File: src/rtl/booking_pkg.sv
// Shared constants and FSM encoding for the seat-booking scheduler.
package booking_pkg;
  localparam int NUM_TRAINS  = 4;
  localparam int CAPACITY    = 9;
  localparam int FARE_MAX    = 900;
  localparam int LOCK_THRESH = 3;
  localparam int FARE_W      = 10;
  localparam int CNT_W       = 4;

  typedef logic [2:0] state_t;
  localparam state_t ST_IDLE   = 3'd0;
  localparam state_t ST_COMMIT = 3'd1;
  localparam state_t ST_SAMPLE = 3'd2;
  localparam state_t ST_CHECK  = 3'd3;
  localparam state_t ST_HEAL   = 3'd4;
  localparam state_t ST_LOCKED = 3'd5;

  function automatic int idx_w(input int n);
    return (n > 1) ? $clog2(n) : 1;
  endfunction
endpackage

File: src/rtl/booking_if.sv
// Requester and fault-detector signals of the booking scheduler.
interface booking_if #(parameter int NUM_TRAINS = booking_pkg::NUM_TRAINS);
  import booking_pkg::*;

  logic [NUM_TRAINS-1:0]        req;
  logic [FARE_W*NUM_TRAINS-1:0] req_fare;
  logic                         fault_flag;
  logic [NUM_TRAINS-1:0]        gnt;
  logic [NUM_TRAINS-1:0]        done;
  logic [NUM_TRAINS-1:0]        nack;
  logic [CNT_W-1:0]             booked_count;
  logic [FARE_W-1:0]            fare;
  logic [CNT_W*NUM_TRAINS-1:0]  seat_counts;
  logic                         heal_active;
  logic                         locked;
  logic                         busy;

  modport slave (
    input  req, req_fare, fault_flag,
    output gnt, done, nack, booked_count, fare, seat_counts, heal_active, locked, busy
  );

  modport master (
    output req, req_fare, fault_flag,
    input  gnt, done, nack, booked_count, fare, seat_counts, heal_active, locked, busy
  );
endinterface

File: src/rtl/rr_arbiter.sv
// Round-robin picker: first requester at or after the pointer wins (one-hot).
module rr_arbiter #(
  parameter int N  = 4,
  parameter int PW = 2
) (
  input  logic [N-1:0]  req_i,
  input  logic [PW-1:0] ptr_i,
  output logic [N-1:0]  gnt_o
);
  logic          found;
  logic [PW-1:0] idx;

  always_comb begin
    gnt_o = '0;
    found = 1'b0;
    idx   = '0;
    for (int k = 0; k < N; k++) begin
      idx = PW'((int'(ptr_i) + k) % N);
      if (!found && req_i[idx]) begin
        gnt_o[idx] = 1'b1;
        found      = 1'b1;
      end
    end
  end
endmodule

File: src/rtl/booking_scheduler.sv
// Arbitrates train booking requests, commits seats, and rolls back a booking
// when the external detector flags the committed fare; locks after repeated heals.
module booking_scheduler #(
  parameter int NUM_TRAINS  = booking_pkg::NUM_TRAINS,
  parameter int CAPACITY    = booking_pkg::CAPACITY,
  parameter int LOCK_THRESH = booking_pkg::LOCK_THRESH
) (
  input logic      clk,
  input logic      rst,
  booking_if.slave bus
);
  import booking_pkg::*;

  // state  | meaning
  // IDLE   | arbitrate   COMMIT | grant, bump count   SAMPLE | detector latches
  // CHECK  | read fault  HEAL   | roll back count     LOCKED | dead until reset
  localparam int PW  = idx_w(NUM_TRAINS);
  localparam int FCW = idx_w(LOCK_THRESH + 1);

  state_t                           state_q, state_d;
  logic [PW-1:0]                    winner_q, winner_d, ptr_q, ptr_d, win_idx;
  logic [NUM_TRAINS-1:0]            win_oh, done_q, done_d, nack_q, nack_d, gnt_oh;
  logic [NUM_TRAINS-1:0][CNT_W-1:0] seat_q, seat_d;
  logic [CNT_W-1:0]                 snap_q, snap_d, bcnt_q, bcnt_d, cur_seat;
  logic [FARE_W-1:0]                fare_q, fare_d, cur_fare;
  logic [FCW-1:0]                   fcnt_q, fcnt_d, fcnt_inc;

  rr_arbiter #(.N(NUM_TRAINS), .PW(PW)) u_arb (
    .req_i (bus.req),
    .ptr_i (ptr_q),
    .gnt_o (win_oh)
  );

  always_comb begin
    win_idx = '0;
    for (int i = 0; i < NUM_TRAINS; i++) begin
      if (win_oh[i]) win_idx = PW'(i);
    end
  end

  assign cur_seat = seat_q[winner_q];
  assign cur_fare = bus.req_fare[int'(winner_q)*FARE_W +: FARE_W];
  assign fcnt_inc = fcnt_q + FCW'(1);

  always_comb begin
    state_d  = state_q;
    winner_d = winner_q;
    ptr_d    = ptr_q;
    seat_d   = seat_q;
    snap_d   = snap_q;
    bcnt_d   = bcnt_q;
    fare_d   = fare_q;
    fcnt_d   = fcnt_q;
    done_d   = '0;
    nack_d   = '0;
    case (state_q)
      ST_IDLE: begin
        if (|bus.req) begin
          winner_d = win_idx;
          ptr_d    = (win_idx == PW'(NUM_TRAINS - 1)) ? '0 : win_idx + PW'(1);
          state_d  = ST_COMMIT;
        end
      end
      ST_COMMIT: begin
        if (cur_seat >= CNT_W'(CAPACITY)) begin
          nack_d[winner_q] = 1'b1;
          state_d          = ST_IDLE;
        end else begin
          snap_d           = cur_seat;
          seat_d[winner_q] = cur_seat + CNT_W'(1);
          bcnt_d           = cur_seat + CNT_W'(1);
          fare_d           = cur_fare;
          state_d          = ST_SAMPLE;
        end
      end
      ST_SAMPLE: state_d = ST_CHECK;
      ST_CHECK: begin
        if (bus.fault_flag) begin
          state_d = ST_HEAL;
        end else begin
          done_d[winner_q] = 1'b1;
          fcnt_d           = '0;
          bcnt_d           = '0;
          fare_d           = '0;
          state_d          = ST_IDLE;
        end
      end
      ST_HEAL: begin
        seat_d[winner_q] = snap_q;
        bcnt_d           = '0;
        fare_d           = '0;
        fcnt_d           = fcnt_inc;
        nack_d[winner_q] = 1'b1;
        state_d          = (fcnt_inc >= FCW'(LOCK_THRESH)) ? ST_LOCKED : ST_IDLE;
      end
      ST_LOCKED: state_d = ST_LOCKED;
      default:   state_d = ST_IDLE;
    endcase
  end

  always_ff @(posedge clk) begin
    if (!rst) begin
      state_q  <= ST_IDLE;
      winner_q <= '0;
      ptr_q    <= '0;
      seat_q   <= '0;
      snap_q   <= '0;
      bcnt_q   <= '0;
      fare_q   <= '0;
      fcnt_q   <= '0;
      done_q   <= '0;
      nack_q   <= '0;
    end else begin
      state_q  <= state_d;
      winner_q <= winner_d;
      ptr_q    <= ptr_d;
      seat_q   <= seat_d;
      snap_q   <= snap_d;
      bcnt_q   <= bcnt_d;
      fare_q   <= fare_d;
      fcnt_q   <= fcnt_d;
      done_q   <= done_d;
      nack_q   <= nack_d;
    end
  end

  assign gnt_oh           = NUM_TRAINS'(1) << winner_q;
  assign bus.gnt          = (state_q == ST_COMMIT) ? gnt_oh : '0;
  assign bus.done         = done_q;
  assign bus.nack         = nack_q;
  assign bus.booked_count = bcnt_q;
  assign bus.fare         = fare_q;
  assign bus.seat_counts  = seat_q;
  assign bus.heal_active  = (state_q == ST_HEAL);
  assign bus.locked       = (state_q == ST_LOCKED);
  assign bus.busy         = (state_q != ST_IDLE) && (state_q != ST_LOCKED);
endmodule

File: src/flat_wrapper.sv
// flat-port wrapper written by rule: the top's interface ports become plain ports
module booking_scheduler_flat import booking_pkg::*;
#(
  parameter int NUM_TRAINS  = booking_pkg::NUM_TRAINS,
  parameter int CAPACITY    = booking_pkg::CAPACITY,
  parameter int LOCK_THRESH = booking_pkg::LOCK_THRESH
)
  (clk, rst, bus_req, bus_req_fare, bus_fault_flag, bus_gnt, bus_done, bus_nack, bus_booked_count, bus_fare, bus_seat_counts, bus_heal_active, bus_locked, bus_busy);
  booking_if #(.NUM_TRAINS(NUM_TRAINS)) bus_i ();
  input logic clk;
  input logic rst;
  input wire logic [$bits(bus_i.req)-1:0] bus_req;
  input wire logic [$bits(bus_i.req_fare)-1:0] bus_req_fare;
  input wire logic [$bits(bus_i.fault_flag)-1:0] bus_fault_flag;
  output wire logic [$bits(bus_i.gnt)-1:0] bus_gnt;
  output wire logic [$bits(bus_i.done)-1:0] bus_done;
  output wire logic [$bits(bus_i.nack)-1:0] bus_nack;
  output wire logic [$bits(bus_i.booked_count)-1:0] bus_booked_count;
  output wire logic [$bits(bus_i.fare)-1:0] bus_fare;
  output wire logic [$bits(bus_i.seat_counts)-1:0] bus_seat_counts;
  output wire logic [$bits(bus_i.heal_active)-1:0] bus_heal_active;
  output wire logic [$bits(bus_i.locked)-1:0] bus_locked;
  output wire logic [$bits(bus_i.busy)-1:0] bus_busy;
  assign bus_i.req = bus_req;
  assign bus_i.req_fare = bus_req_fare;
  assign bus_i.fault_flag = bus_fault_flag;
  assign bus_gnt = bus_i.gnt;
  assign bus_done = bus_i.done;
  assign bus_nack = bus_i.nack;
  assign bus_booked_count = bus_i.booked_count;
  assign bus_fare = bus_i.fare;
  assign bus_seat_counts = bus_i.seat_counts;
  assign bus_heal_active = bus_i.heal_active;
  assign bus_locked = bus_i.locked;
  assign bus_busy = bus_i.busy;
  booking_scheduler #(.NUM_TRAINS(NUM_TRAINS), .CAPACITY(CAPACITY), .LOCK_THRESH(LOCK_THRESH)) u_core (.clk(clk), .rst(rst), .bus(bus_i));
endmodule
File: config.mk
export PLATFORM = asap7
export DESIGN_NAME = booking_scheduler_flat
export DESIGN_NICKNAME = d
export VERILOG_FILES = /design/src/rtl/booking_pkg.sv /design/src/rtl/booking_if.sv /design/src/rtl/rr_arbiter.sv /design/src/rtl/booking_scheduler.sv /design/src/flat_wrapper.sv
export SDC_FILE = /design/constraint.sdc
export NUM_CORES = 1
export LEC_CHECK = 0
export BUFFER_PORTS_ARGS = -buffer_cell BUFx2_ASAP7_75t_R
export CAP_MARGIN = 20
export CORE_MARGIN = 2.5
export CORE_UTILIZATION = 25
export CORNER = BC
export DETAILED_ROUTE_END_ITERATION = 12
export GPL_ROUTABILITY_DRIVEN = 0
export PLACE_DENSITY = 0.53
export SLEW_MARGIN = 5
export SYNTH_ARGS = -nofsm -noshare
export SYNTH_HDL_FRONTEND = slang
export SYNTH_SLANG_ARGS = --single-unit
File: constraint.sdc
# times in ps, capacitances in fF
create_clock -name clk -period 465 [get_ports clk]
set_clock_uncertainty 5 [all_clocks]
set_input_delay 46.5 -clock clk [delete_from_list [all_inputs] [get_ports clk]]
set_output_delay 46.5 -clock clk [all_outputs]
set_load 10 [all_outputs]
Yosys cells after proc, flatten, opt, wreduce, memory -nomap -nowiden
Index checks and enable logic that the tools add are counted.
{"block": "totals", "regBits": 51, "wordCells": 127, "output_inout_bits": 45, "in_bits": 47}
{"block": "op_classes", "n_bitwise": 6, "n_mux": 53, "order_cmp": 12, "mul": 1, "shifts": 2, "add_sub_neg": 6, "n_eq_ne": 10, "n_reduce_logical": 24}
{"operator": "4-bit 2-to-1 mux", "n": 10}
{"operator": "40-bit by 32-bit variable part select with 10-bit output", "n": 1}
{"operator": "16-bit bitwise mux", "n": 2}
{"operator": "16-bit one-hot mux with 2 select lines", "n": 1}
{"operator": "10-bit one-hot mux with 3 select lines", "n": 1}
{"operator": "10-bit 2-to-1 mux", "n": 2}
{"operator": "3-bit one-hot mux with 6 select lines", "n": 1}
{"operator": "16-bit 2-to-1 mux", "n": 1}
{"operator": "2-bit by 3-bit < comparator with 1-bit output (second input constant)", "n": 5}
{"operator": "1-bit 2-to-1 mux", "n": 13}
{"operator": "4-bit OR", "n": 3}
{"operator": "4-bit one-hot mux with 3 select lines", "n": 1}
{"operator": "1-bit demux with 2-bit select", "n": 5}
{"operator": "2-bit by 1-bit >= comparator with 1-bit output (second input constant)", "n": 5}
{"operator": "2-bit 2-to-1 mux", "n": 5}
{"operator": "1-bit logical AND", "n": 9}
{"operator": "3-bit 2-to-1 mux", "n": 3}
{"operator": "1-bit binary-select mux with 2-bit select", "n": 4}
{"operator": "4-bit binary-select mux with 2-bit select", "n": 1}
{"operator": "4-bit demux with 2-bit select", "n": 1}
{"operator": "4-bit one-hot mux with 2 select lines", "n": 1}
{"operator": "2-bit AND reduction", "n": 4}
{"operator": "2-bit by 1-bit adder with 2-bit output (second input constant)", "n": 3}
{"operator": "3-bit by 2-bit == test with 1-bit output (second input constant)", "n": 2}
{"operator": "21 further kinds", "n": 30}

Logic depth before layout (Yosys ltp)
Gate-level depths: netlist (run 1).
{"block": "logic_depth", "depth_word": 17, "depth_mapped": 9, "ltp_nobuf": 6}

By module
A second synthesis (run 1) with hierarchy kept.
{"block": "hier_totals", "hier_cells": 416, "hier_area_um2": 49.543}
{"module": "booking_scheduler", "cells_each": 394, "seq_area_each_um2": 14.872, "area_each_um2": 47.385, "instances": 1}
{"module": "rr_arbiter", "cells_each": 22, "seq_area_each_um2": 0.000, "area_each_um2": 2.158, "instances": 1}

Worst setup path before layout (run 1)
No wires, ideal clock.
{"block": "synth_path", "path_type": "register -> register", "start": "register u_core.state_q[0]", "end": "register u_core.seat_q (netlist bit u_core.bus.seat_counts[15])", "t_arrival_ps": 218.9, "synth_period_minus_slack_ps": 239.1, "stages_incl_launch_ff": 8, "slack_ps": 225.9, "path_cell_list": "DFFHQNx1 -> INVx1 -> OR3x1 -> BUFx3 -> INVx2 -> BUFx2 -> AO221x1 -> OA211x2"}
{"block": "synth_between", "elab_chain_cells": 3, "word_cells_on_any_way": 6}
{"element": "from (decl)", "line_no": "booking_scheduler.sv:20", "source": "state_t state_q, state_d;"}
{"element": "from (signal assigned)", "line_no": "booking_scheduler.sv:114", "source": "state_q <= state_d;"}
{"element": "3-bit == test *"}
{"element": "net bus_heal_active", "line_no": "flat_wrapper.sv:21", "source": "output wire logic [$bits(bus_i.heal_active)-1:0] bus_heal_active;"}
{"element": "2-bit nonzero test (no source line)"}
{"element": "2-bit AND reduction (no source line)"}
{"element": "to (signal assigned)", "line_no": "booking_scheduler.sv:117", "source": "seat_q <= seat_d;"}
{"element": "to (decl)", "line_no": "booking_scheduler.sv:23", "source": "logic [NUM_TRAINS-1:0][CNT_W-1:0] seat_q, seat_d;"}
The timed path passes the listed nets; every way through them passes the cells marked *.
A chain may end at the register's enable or synchronous reset.

Final worst setup path (run 1)
{"block": "layout_path", "start": "register u_core.winner_q[0]", "end": "output bus_gnt[1]"}
{"block": "layout_between", "elab_chain_cells": 2}
{"element": "from (decl)", "line_no": "booking_scheduler.sv:21", "source": "logic [PW-1:0] winner_q, winner_d, ptr_q, ptr_d, win_idx;"}
{"element": "from (signal assigned)", "line_no": "booking_scheduler.sv:115", "source": "winner_q <= winner_d;"}
{"element": "1-bit by 2-bit left shift with 4-bit output", "line_no": "booking_scheduler.sv:127", "source": "assign gnt_oh = NUM_TRAINS'(1) << winner_q;"}
{"element": "4-bit 2-to-1 mux", "line_no": "booking_scheduler.sv:128", "source": "assign bus.gnt = (state_q == ST_COMMIT) ? gnt_oh : '0;"}
{"element": "to (decl)", "line_no": "flat_wrapper.sv:15", "source": "output wire logic [$bits(bus_i.gnt)-1:0] bus_gnt;"}
No other way between the ends.

==> metrics.txt, run 1 <==
cts repair resizes=0; worst vdd ir=2.120 mV; Worst R2R End=u_core.snap_q[3]; # IOs=92; CTS tree=built; Finished Cell Area=53.54 um2; CTS max path bufs=2; critical path, cell by cell=BUFx3 > INVx1 > AND2x2 > NAND2x1 > INVx1 > BUFx2; # nets final=510; CP most frequent cell=INVx1; Worst Max-Slew Pin Slew=approximately 140 ps; Post-Syn Nets=between 400 and 500; max cap viols=0; internal power=0.3475 mW; Worst setup SP type=flip-flop; Seq pwr share=a little over a third; R2R setup slack=~130 ps; Critical Path End=bus_gnt[1]; Finished Core Util=between 30% and 40%; clock tree sinks=51; Hold WS=31.17 ps; area of the die=approximately 340 um2; Routed Antenna Nets=0; Tcrit/Tclk final=83.17%; Fmax=approximately 2.6 GHz; reg2reg start=u_core.winner_q[1]; Die Wd=about 18 um; Yosys reg bits=51; Synth area leaders=DFFHQNx1 (33%), AND2x2 (8.7%), AO21x1 (7.4%); Mean Syn Cell Area=0.1169 um2; IO buf count=around 90; Layout area overhead=18.38%; first-pass GRT wire length=1.837 mm; Setup WS pre-CTS=127.9 ps; fraction of power spent switching nets=38.94%; Final Hold Viols=0; CP Depth=6; power per cell area=10630 nW/um2; largest net degree at the start of global routing=44; number of core rows=49; post-DR wirelength/cell=2.262 um; GRT overflow=0; critical path arrival=around 340 ps; final wirelength=about 1.3 mm; postcts setup bufs=0; Post-DP Area=roughly 53 um2; HP Start=bus_req[3]; Die H=between 15 and 20 um; ratio of cells with drive above 1 in the final layout=48.49%; minimum clock period=a little under 400 ps; DR pass1 iterations=4; clock-pin slew on the worst setup and hold paths=about 22 ps; r2r worst-path depth=7; cells after synthesis=387; final slew viol count=0; number of global-route vias before repair=3426; post-synth top area cell=DFFHQNx1; CP Capture Type=output port; Starting Density=between 20% and 30%; combinational group share of total power=45.6%; endpoints failing setup=0; worst rel slew slack=between 50% and 60%; synth unique cells=30; Ys Warns=1; crit-path leading delay family=buffers and inverters; CTS buffer count=5; CP Launch Point=u_core.winner_q[0]; vias per inst=6.564; unrepaired setup endpoints after global routing=no; Hold/Removal Path Class=input port to flip-flop; Final WS setup=between 70 and 80 ps; Cell Area, Synth=45.23 um2; top cell type's share of synthesized area=32.88%; TNS Setup=0 ps; Clock Root Buffer=BUFx4; sequential-to-total area share from yosys stat=32.88%; CP max stage delay=roughly 93 ps; CP max-delay cell=DFFHQNx1; Initial DRC Count=105; status=finished clean; crit path max fanout=22; WP data required=roughly 410 ps; Psw=0.2217 mW; n_diodes=0; DRC viols=0; Post-CTS Hold Fix Bufs=0; post-DP HPWL=1.006 mm; vias=3689; Skew-Pair Late Insertion Delay=about 46 ps; CTS H-tree lvls=2; P_leak=35.20 nW; clock power share=17.8%; total track usage=4.282%; CP bufs+invs=4; core region area=177.2 um2; critical path class=flip-flop to output port
## cells in the final DEF (no fill, tap or decap), types with 3 or more instances in the layout
master    count
AND2x2       45
AO32x1       11
OA211x2      28
NAND2x1      25
AO21x1       38
OR3x1         9
OA21x2       28
INVx1        57
OR2x2        15
AO221x1       9
OR4x1         3
AOI211x1      3
NOR2x1       11
DFFHQNx1     51
AND3x1        9
BUFx4         5
BUFx2        91
OAI21x1       5
## power groups by stage
stage	Sequential, mW	Combinational (mW)	Clock, mW
2_1_floorplan	0.209	0.234	0
3_3_place_gp	0.215	0.260	0
3_5_place_dp	0.215	0.261	0
4_1_cts	0.208	0.261	0.103
5_1_grt	0.209	0.270	0.108
6_report	0.208	0.260	0.101
## cell usage after synthesis
cell type	n
INVx1	57
DFFHQNx1	51
AND2x2	45
AO21x1	38
OA211x2	28
OA21x2	28
NAND2x1	25
BUFx2	16
OR2x2	15
AO32x1	11
NOR2x1	11
AND3x1	9
AO221x1	9
OR3x1	9
OAI21x1	5
BUFx6f	4
AOI211x1	3
BUFx3	3
OR4x1	3
AND5x1	2
AO33x2	2
AOI21x1	2
OAI22x1	2
XNOR2x2	2
XOR2x2	2
AND4x1	1
AO22x1	1
BUFx12f	1
INVx2	1
OA222x2	1
## logic make-up (layout without fill, tap and decap cells)
logic type                after synthesis  count (layout)  synth area share, %
xor gates and xnor gates                4               4                1.418
buffers and inverters                  82             159                10.67
AOI/OAI and AO/OA                     130             130                31.56
and+or+nand+nor                       120             120                23.47
DFF                                    51              51                32.88
## stage by stage
step,std cells,total power [mW]
3_5_place_dp,554,0.4758
2_1_floorplan,387,0.4426
4_1_cts,562,0.5728
5_1_grt,562,0.5878
6_report,562,0.5692
3_3_place_gp,554,0.4746
## worst register-to-register path, delay by kind of cell (launching register included)
kind                   cells  stage delay, ps
AND/OR/NAND/NOR            2              79
AO/OA/AOI/OAI              3             134
flip-flops                 1              38
buffers and inverters      2              69
## flip-flops by register name (all words and copies together) (netlist names)
signal	count
u_core.bus.booked_count	4
u_core.bus.done	4
u_core.bus.fare	10
u_core.bus.nack	4
u_core.bus.seat_counts	16
u_core.fcnt_q	2
u_core.ptr_q	2
u_core.snap_q	4
u_core.state_q	3
u_core.winner_q	2
## worst min path at each step
stage | to | cells after the start
2_1_floorplan | u_core.snap_q[1] | 1
3_3_place_gp | u_core.snap_q[1] | 1
3_5_place_dp | u_core.snap_q[1] | 1
4_1_cts | u_core.winner_q[0] | 3
5_1_grt | u_core.ptr_q[1] | 3
6_report | u_core.winner_q[0] | 3
## layer usage
layer	vias up	wire (um)	track usage (%)
M4	69	116	2.120
M7	-	0	0
M5	0	92	1.932
M1	1475	-	-
M2	1938	505	9.018
M6	0	0	0
M3	207	557	7.927
## final cells by class
class | count | area (um2)
clock buffer | 6 | 0.7436
clock inverter | 2 | 0.1750
multi-input combinational | 254 | 25.53
inverter | 58 | 2.552
sequential | 51 | 14.87
fill | 884 | 123.6
timing repair buffer | 93 | 6.809
tap | 98 | 2.858
Note: power is estimated with default switching activity, not from simulation.
==> inputs of run 2 (changes only) <==
--- a/config.mk
+++ b/config.mk
@@ -5,6 +5,7 @@
 export SDC_FILE = /design/constraint.sdc
 export NUM_CORES = 1
 export LEC_CHECK = 0
+export ABC_AREA = 1
 export BUFFER_PORTS_ARGS = -buffer_cell BUFx2_ASAP7_75t_R
 export CAP_MARGIN = 20
 export CORE_MARGIN = 2.5
==> constraint.sdc (replaced) <==
# times in ps, capacitances in fF
create_clock -name clk -period 360 [get_ports clk]
set_clock_uncertainty 5 [all_clocks]
set_input_delay 36 -clock clk [delete_from_list [all_inputs] [get_ports clk]]
set_output_delay 36 -clock clk [all_outputs]
set_load 10 [all_outputs]
==> run 2 against run 1 <==
Compared with the run above:
- via count rose by 1.7%
- count of clock-buffer cells in the layout did not move
- critical endpoint is now u_core.bus.seat_counts[6]
- global-route usage about the same
- critical path type is now flip-flop to flip-flop
- largest cell class unchanged
- register-to-register slack got worse by 73 ps
==> metrics.txt, run 2 <==
Finished Cell Area=58.87 um2 (was 53.54 um2); CTS buffer count=5 (unchanged); Post-Syn Nets=469 (was 434); crit-path leading delay family=flip-flops (was buffers and inverters); largest net degree at the start of global routing=26 (was 44); total track usage=4.247% (was 4.282%); final wirelength=1.320 mm (was 1.271 mm); Fmax=3.337 GHz; most frequent cell after synthesis=INVx1 (unchanged); Final WS setup=60.33 ps (was 78.27 ps); DRC viols=0 (unchanged); CTS tree=built (unchanged); R2R setup slack=60 ps (was 134 ps); Post-DP Area=57.78 um2 (was 52.62 um2); critical path arrival=328 ps (was 335 ps); Critical Path End=u_core.bus.seat_counts[6] (was bus_gnt[1]); core region area=194.1 um2 (was 177.2 um2); Hold/Removal Path Class=input port to flip-flop (unchanged); DR pass1 iterations=4 (unchanged); Finished Core Util=30.34% (was 30.22%); Skew-Pair Late Insertion Delay=46 ps (about the same); GRT overflow=0 (unchanged); power per cell area=14900 nW/um2 (was 10630 nW/um2); fillers=935 (was 884); Ys Warns=1 (unchanged); leading register cell type out of synthesis=DFFHQNx1 (unchanged); Layout area overhead=17.56% (was 18.38%); Routed Antenna Nets=0 (unchanged); post-DP HPWL=1.071 mm (was 1.006 mm); Cell Area, Synth=50.08 um2 (was 45.23 um2); # IOs=92 (unchanged); Hold WS=13.68 ps (was 31.17 ps); register area=14.87 um2 (unchanged); CP Launch Point=u_core.winner_q[0] (unchanged); Die H=19.15 um (was 18.45 um); P_leak=36.24 nW (was 35.20 nW); number of global-route vias before repair=3554 (was 3426); crit path max fanout=17 (was 22); Synth area leaders=DFFHQNx1 (30%), NOR2x1 (8.6%), OAI21x1 (7.5%) (was DFFHQNx1 (33%), AND2x2 (8.7%), AO21x1 (7.4%)); unrepaired setup endpoints after global routing=no (unchanged); multi-input combinational cell area=29.79 um2 (was 25.53 um2); critical path class=flip-flop to flip-flop (was flip-flop to output port); Die Wd=19.15 um (was 18.45 um); hold-critical path depth=4 (was 3); synth cell count leaders=INVx1 (58), DFFHQNx1 (51), NOR2x1 (49), AND2x2 (32), OAI21x1 (32) (was INVx1 (57), DFFHQNx1 (51), AND2x2 (45), AO21x1 (38)); reg2reg start=u_core.winner_q[0] (was u_core.winner_q[1]); worst rel slew slack=67.15% (was 57.50%); clock tree sinks=51 (unchanged); post-synth top area cell=DFFHQNx1 (unchanged); CP max stage delay=79 ps (was 93 ps); CTS max path bufs=2 (unchanged); final slew viol count=0 (unchanged); max reg flops=16 (unchanged); top cell type's share of synthesized area=29.69% (was 32.88%); sequential-to-total area share from yosys stat=29.69% (was 32.88%); Post-Layout Cell Count=605 (was 562); first-pass GRT wire length=1.973 mm (was 1.837 mm); synth unique cells=32 (was 30); commonest non-fill, non-tap cell in the layout=BUFx2 (unchanged); # nets final=549 (was 510); postcts setup bufs=0 (unchanged); vias per inst=6.202 (was 6.564); Mean Syn Cell Area=0.1187 um2 (was 0.1169 um2); Worst setup SP type=flip-flop (unchanged); Tcrit/Tclk final=a little over four fifths; r2r worst-path depth=10 (was 7); worst vdd ir=3.057 mV (was 2.120 mV); TNS Setup=0 ps (unchanged); WP data required=388 ps (was 414 ps); IO buf count=91 (unchanged); most frequent cells in the layout=BUFx2 (91), INVx1 (58), DFFHQNx1 (51) (was BUFx2 (91), INVx1 (57), DFFHQNx1 (51)); Starting Density=25.81% (was 25.53%); CP Depth=10 (was 6); endpoints failing setup=0 (unchanged); CP bufs+invs=2 (was 4); post-DR wirelength/cell=2.182 um (was 2.262 um); number of core rows=51 (was 49); Worst Max-Slew Pin Slew=105.1 ps (was 136.0 ps); critical path, cell by cell=INVx8 > NOR2x2 > AOI22x1 > AND2x4 > AND2x4 > OAI21x1 > BUFx3 > AOI21x1 > NAND2x1 > AOI21x1 (was BUFx3 > INVx1 > AND2x2 > NAND2x1 > INVx1 > BUFx2); minimum clock period=299.7 ps; CP max-delay cell=DFFHQNx1 (unchanged); Final Power=0.8771 mW (was 0.5692 mW); max cap viols=0 (unchanged); n_diodes=0 (unchanged); cells after synthesis=422 (was 387); CP Capture Type=flip-flop (was output port); Yosys reg bits=51 (unchanged); Post-CTS Hold Fix Bufs=0 (unchanged); cts repair resizes=0 (unchanged); clock-pin slew on the worst setup and hold paths=23 ps (was 22 ps); ratio of cells with drive above 1 in the final layout=36.38% (was 48.49%); Final Hold Viols=0 (unchanged); Initial DRC Count=57 (was 105); Setup WS pre-CTS=59.25 ps (was 127.9 ps); vias=3752 (was 3689); area of the die=366.8 um2 (was 340.4 um2); status=finished clean (unchanged); Placed Cells=597 (was 554); ys async rst share=0% (unchanged); Worst R2R End=u_core.bus.seat_counts[6] (was u_core.snap_q[3]); CTS H-tree lvls=2 (unchanged); Clock Root Buffer=BUFx4 (unchanged)
==> run 2: cell count changes in the layout (fill, tap and decap cells not counted), moves of 10 or more <==
cell | before | now
AND2x2 | 45 | 32
AND3x1 | 9 | 22
AO21x1 | 38 | 18
AO32x1 | 11 | 0
AOI21x1 | 2 | 31
NOR2x1 | 11 | 49
OA211x2 | 28 | 1
OA21x2 | 28 | 18
OAI21x1 | 5 | 32
OR2x2 | 15 | 0
==> run 2: report_power, final <==
part	switching [mW]	internal [mW]
sequential	0.0394	0.248
clock	0.0756	0.0735
combinational	0.274	0.166
total	0.389	0.488
==> run 2: final cells by class <==
cell class,instances,share of cell area (%)
inverter,65,5.225
multi-input combinational,283,50.59
clock inverter,2,0.2476
clock buffer,6,1.610
tap,102,5.052
sequential,51,25.26
timing repair buffer,96,12.01
==> run 2: worst reg2reg max path, delay by kind of cell (launching register included) <==
family                 cells  stage delay, ps
DFF                        1              79
and+or+nand+nor            4              75
AOI/OAI and AO/OA          4              80
buffers and inverters      2              48
==> run 2: how the worst min path moves through the flow <==
stage / slack [ps] / startpoint / to
after detailed placement: 39 / u_core.snap_q[3] / u_core.snap_q[3]
final: 14 / bus_fault_flag / u_core.state_q[2]
after global routing: 14 / bus_fault_flag / u_core.state_q[2]
after floorplan: 35 / u_core.snap_q[3] / u_core.snap_q[3]
after global placement: 38 / u_core.snap_q[3] / u_core.snap_q[3]
after CTS: 14 / bus_fault_flag / u_core.state_q[2]
==> run 2: cells by family after synthesis <==
group | count (synthesis) | share of synthesized area [%]
simple gates | 156 | 30.04
compound gates | 122 | 27.83
buf+inv | 88 | 10.83
flops | 51 | 29.69
xor+xnor | 5 | 1.601
==> run 2: layer usage <==
metal	part of all wire, %	vias to the layer above	wire length (um)	track usage, %
M1	-	1525	-	-
M2	43	2013	563	9.543
M3	42	180	554	7.613
M4	12	34	156	2.498
M5	3.5	0	46	1.167
M6	0	0	0	0
M7	0	-	0	0
==> inputs of run 3 (changes only) <==
==> constraint.sdc (replaced) <==
# times in ps, capacitances in fF
create_clock -name clk -period 280 [get_ports clk]
set_clock_uncertainty 5 [all_clocks]
set_input_delay 28 -clock clk [delete_from_list [all_inputs] [get_ports clk]]
set_output_delay 28 -clock clk [all_outputs]
set_load 10 [all_outputs]
==> run 3 against run 2 <==
Compared with the run above:
- sequential cell count unchanged
- final cell count up 1.3%
- maximum frequency up 15%
- register-to-register slack worse by 40 ps
- power up 36%
- wire length up 4.1%
==> metrics.txt, run 3 (synthesis results as in run 2) <==
status=finished clean (unchanged); WP data required=308 ps (was 388 ps); reg2reg start=u_core.winner_q[0] (unchanged); power per cell area=19940 nW/um2 (was 14900 nW/um2); max reg flops=16 (unchanged); Tcrit/Tclk final=92.79% (was 83.24%); Post-DP Area=58.48 um2 (was 57.78 um2); commonest non-fill, non-tap cell in the layout=BUFx2 (unchanged); Routed Antenna Nets=0 (unchanged); ratio of cells with drive above 1 in the final layout=37.38% (was 36.38%); CP max stage delay=37 ps (was 79 ps); r2r worst-path depth=11 (was 10); CP max-delay cell=DFFHQNx1 (unchanged); final wirelength=1.374 mm (was 1.320 mm); Worst R2R End=u_core.bus.seat_counts[2] (was u_core.bus.seat_counts[6]); number of global-route vias before repair=3616 (was 3554); post-DP HPWL=1.128 mm (was 1.071 mm); largest net degree at the start of global routing=25 (was 26); Final Hold Viols=0 (unchanged); Detail Route M4 WL=169 um (was 156 um); Fmax=3.849 GHz (was 3.337 GHz); Worst setup SP type=flip-flop (unchanged); total track usage=4.466% (was 4.247%); M3 wire length=561 um (was 554 um); R2R setup slack=20 ps (was 60 ps); clock tree sinks=51 (unchanged); Hold Path End=u_core.state_q[2] (unchanged); DRC viols=0 (unchanged); Final WS setup=20.20 ps (was 60.33 ps); post-DR wirelength/cell=2.241 um (was 2.182 um); CP bufs+invs=3 (was 2); Final Power=1.196 mW (was 0.8771 mW); clock-pin slew on the worst setup and hold paths=23 ps (about the same); CTS buffer count=5 (unchanged); Finished Cell Area=59.98 um2 (was 58.87 um2); endpoints failing setup=0 (unchanged); CTS max path bufs=2 (unchanged); HP Start=bus_fault_flag (unchanged); Layout area overhead=19.77% (was 17.56%); crit path max fanout=14 (was 17); P_leak=37.43 nW (was 36.24 nW); minimum clock period=259.8 ps (was 299.7 ps); register area=14.87 um2 (unchanged); Setup WS pre-CTS=24.61 ps (was 59.25 ps); fillers=943 (was 935); hold-critical path depth=4 (unchanged); crit-path leading delay family=compound AO/OA/AOI/OAI gates (was flip-flops); critical path, cell by cell=BUFx3 > INVx8 > NOR2x2 > AOI22x1 > AND2x4 > AND2x4 > OAI21x1 > BUFx3 > AOI21x1 > NAND2x1 > AOI21x1 (was INVx8 > NOR2x2 > AOI22x1 > AND2x4 > AND2x4 > OAI21x1 > BUFx3 > AOI21x1 > NAND2x1 > AOI21x1); worst rel slew slack=68.22% (was 67.15%); critical path class=flip-flop to flip-flop (unchanged); vias per inst=6.163 (was 6.202); Post-Layout Cell Count=613 (was 605); Finished Core Util=30.91% (was 30.34%); CTS tree=built (unchanged); Skew-Pair Late Insertion Delay=47 ps (was 46 ps); postcts setup bufs=0 (unchanged); GRT overflow=0 (unchanged); multi-input combinational cell area=29.79 um2 (unchanged); Placed Cells=605 (was 597); Hold/Removal Path Class=input port to flip-flop (unchanged); # nets final=557 (was 549); core region area=194.1 um2 (unchanged); IO buf count=91 (unchanged); Starting Density=25.81% (unchanged); Clock Root Buffer=BUFx4 (unchanged); CP Capture Type=flip-flop (unchanged); DR pass1 iterations=3 (was 4); most frequent cells in the layout=BUFx2 (91), INVx1 (58), DFFHQNx1 (51) (unchanged); vias=3778 (was 3752); area of the die=366.8 um2 (unchanged); Die H=19.15 um (unchanged); Hold WS=4.858 ps (was 13.68 ps); Initial DRC Count=61 (was 57); unrepaired setup endpoints after global routing=no (unchanged); TNS Setup=0 ps (unchanged); n_diodes=0 (unchanged); Post-CTS Hold Fix Bufs=0 (unchanged); first-pass GRT wire length=2.048 mm (was 1.973 mm); worst vdd ir=5.479 mV (was 3.057 mV); # IOs=92 (unchanged); max cap viols=0 (unchanged); cts repair resizes=0 (unchanged); number of core rows=51 (unchanged); Die Wd=19.15 um (unchanged); Worst Max-Slew Pin Slew=101.7 ps (was 105.1 ps); critical path arrival=287 ps (was 328 ps); final slew viol count=0 (unchanged); CTS H-tree lvls=2 (unchanged); WL M2=583 um (was 563 um)
==> run 3: cell types whose count changed in the layout (fill, tap and decap cells not counted) <==
cell	delta
BUFx3	+8
INVx6	+1
INVx3	-2
BUFx24	+1
==> run 3: layout make-up <==
type / instances / area share, %
Clock buffer: 7 / 2.309
Tap cell: 102 / 4.959
Inverter: 65 / 5.129
Multi-Input combinational cell: 283 / 49.66
Sequential cell: 51 / 24.79
Clock inverter: 1 / 0.1945
Timing Repair Buffer: 104 / 12.96
==> run 3: report_power, final <==
part	switching [mW]	internal (mW)	total (mW)
sequential	0.0231	0.318	0.342
clock	0.101	0.141	0.242
combinational	0.387	0.226	0.613
total	0.511	0.685	1.20
==> run 3: how the worst max path moves through the flow <==
stage / from / to / slack (ps) / cells past startpoint
4_1_cts: u_core.winner_q[0] / u_core.bus.seat_counts[2] / 23 / 11
2_1_floorplan: u_core.winner_q[0] / u_core.bus.seat_counts[13] / 48 / 12
6_report: u_core.winner_q[0] / u_core.bus.seat_counts[2] / 20 / 11
5_1_grt: u_core.winner_q[0] / u_core.bus.seat_counts[2] / 11 / 11
3_3_place_gp: u_core.winner_q[0] / u_core.bus.seat_counts[13] / 28 / 11
3_5_place_dp: u_core.winner_q[0] / u_core.bus.seat_counts[13] / 25 / 11
==> run 3: per-layer routing <==
| metal | up-vias | global-route usage, % | part of all wire, % |
|---|---|---|---|
| M1 | 1541 | - | - |
| M2 | 1985 | 10.34 | 42 |
| M3 | 217 | 7.856 | 41 |
| M4 | 35 | 2.339 | 12 |
| M5 | 0 | 1.386 | 4.3 |
| M6 | 0 | 0 | 0 |
| M7 | - | 0 | 0 |
==> run 3: worst min-delay path: stages <==
cell and delay [ps]:
BUFx2 11, AND2x2 13, INVx1 8, AOI21x1 8
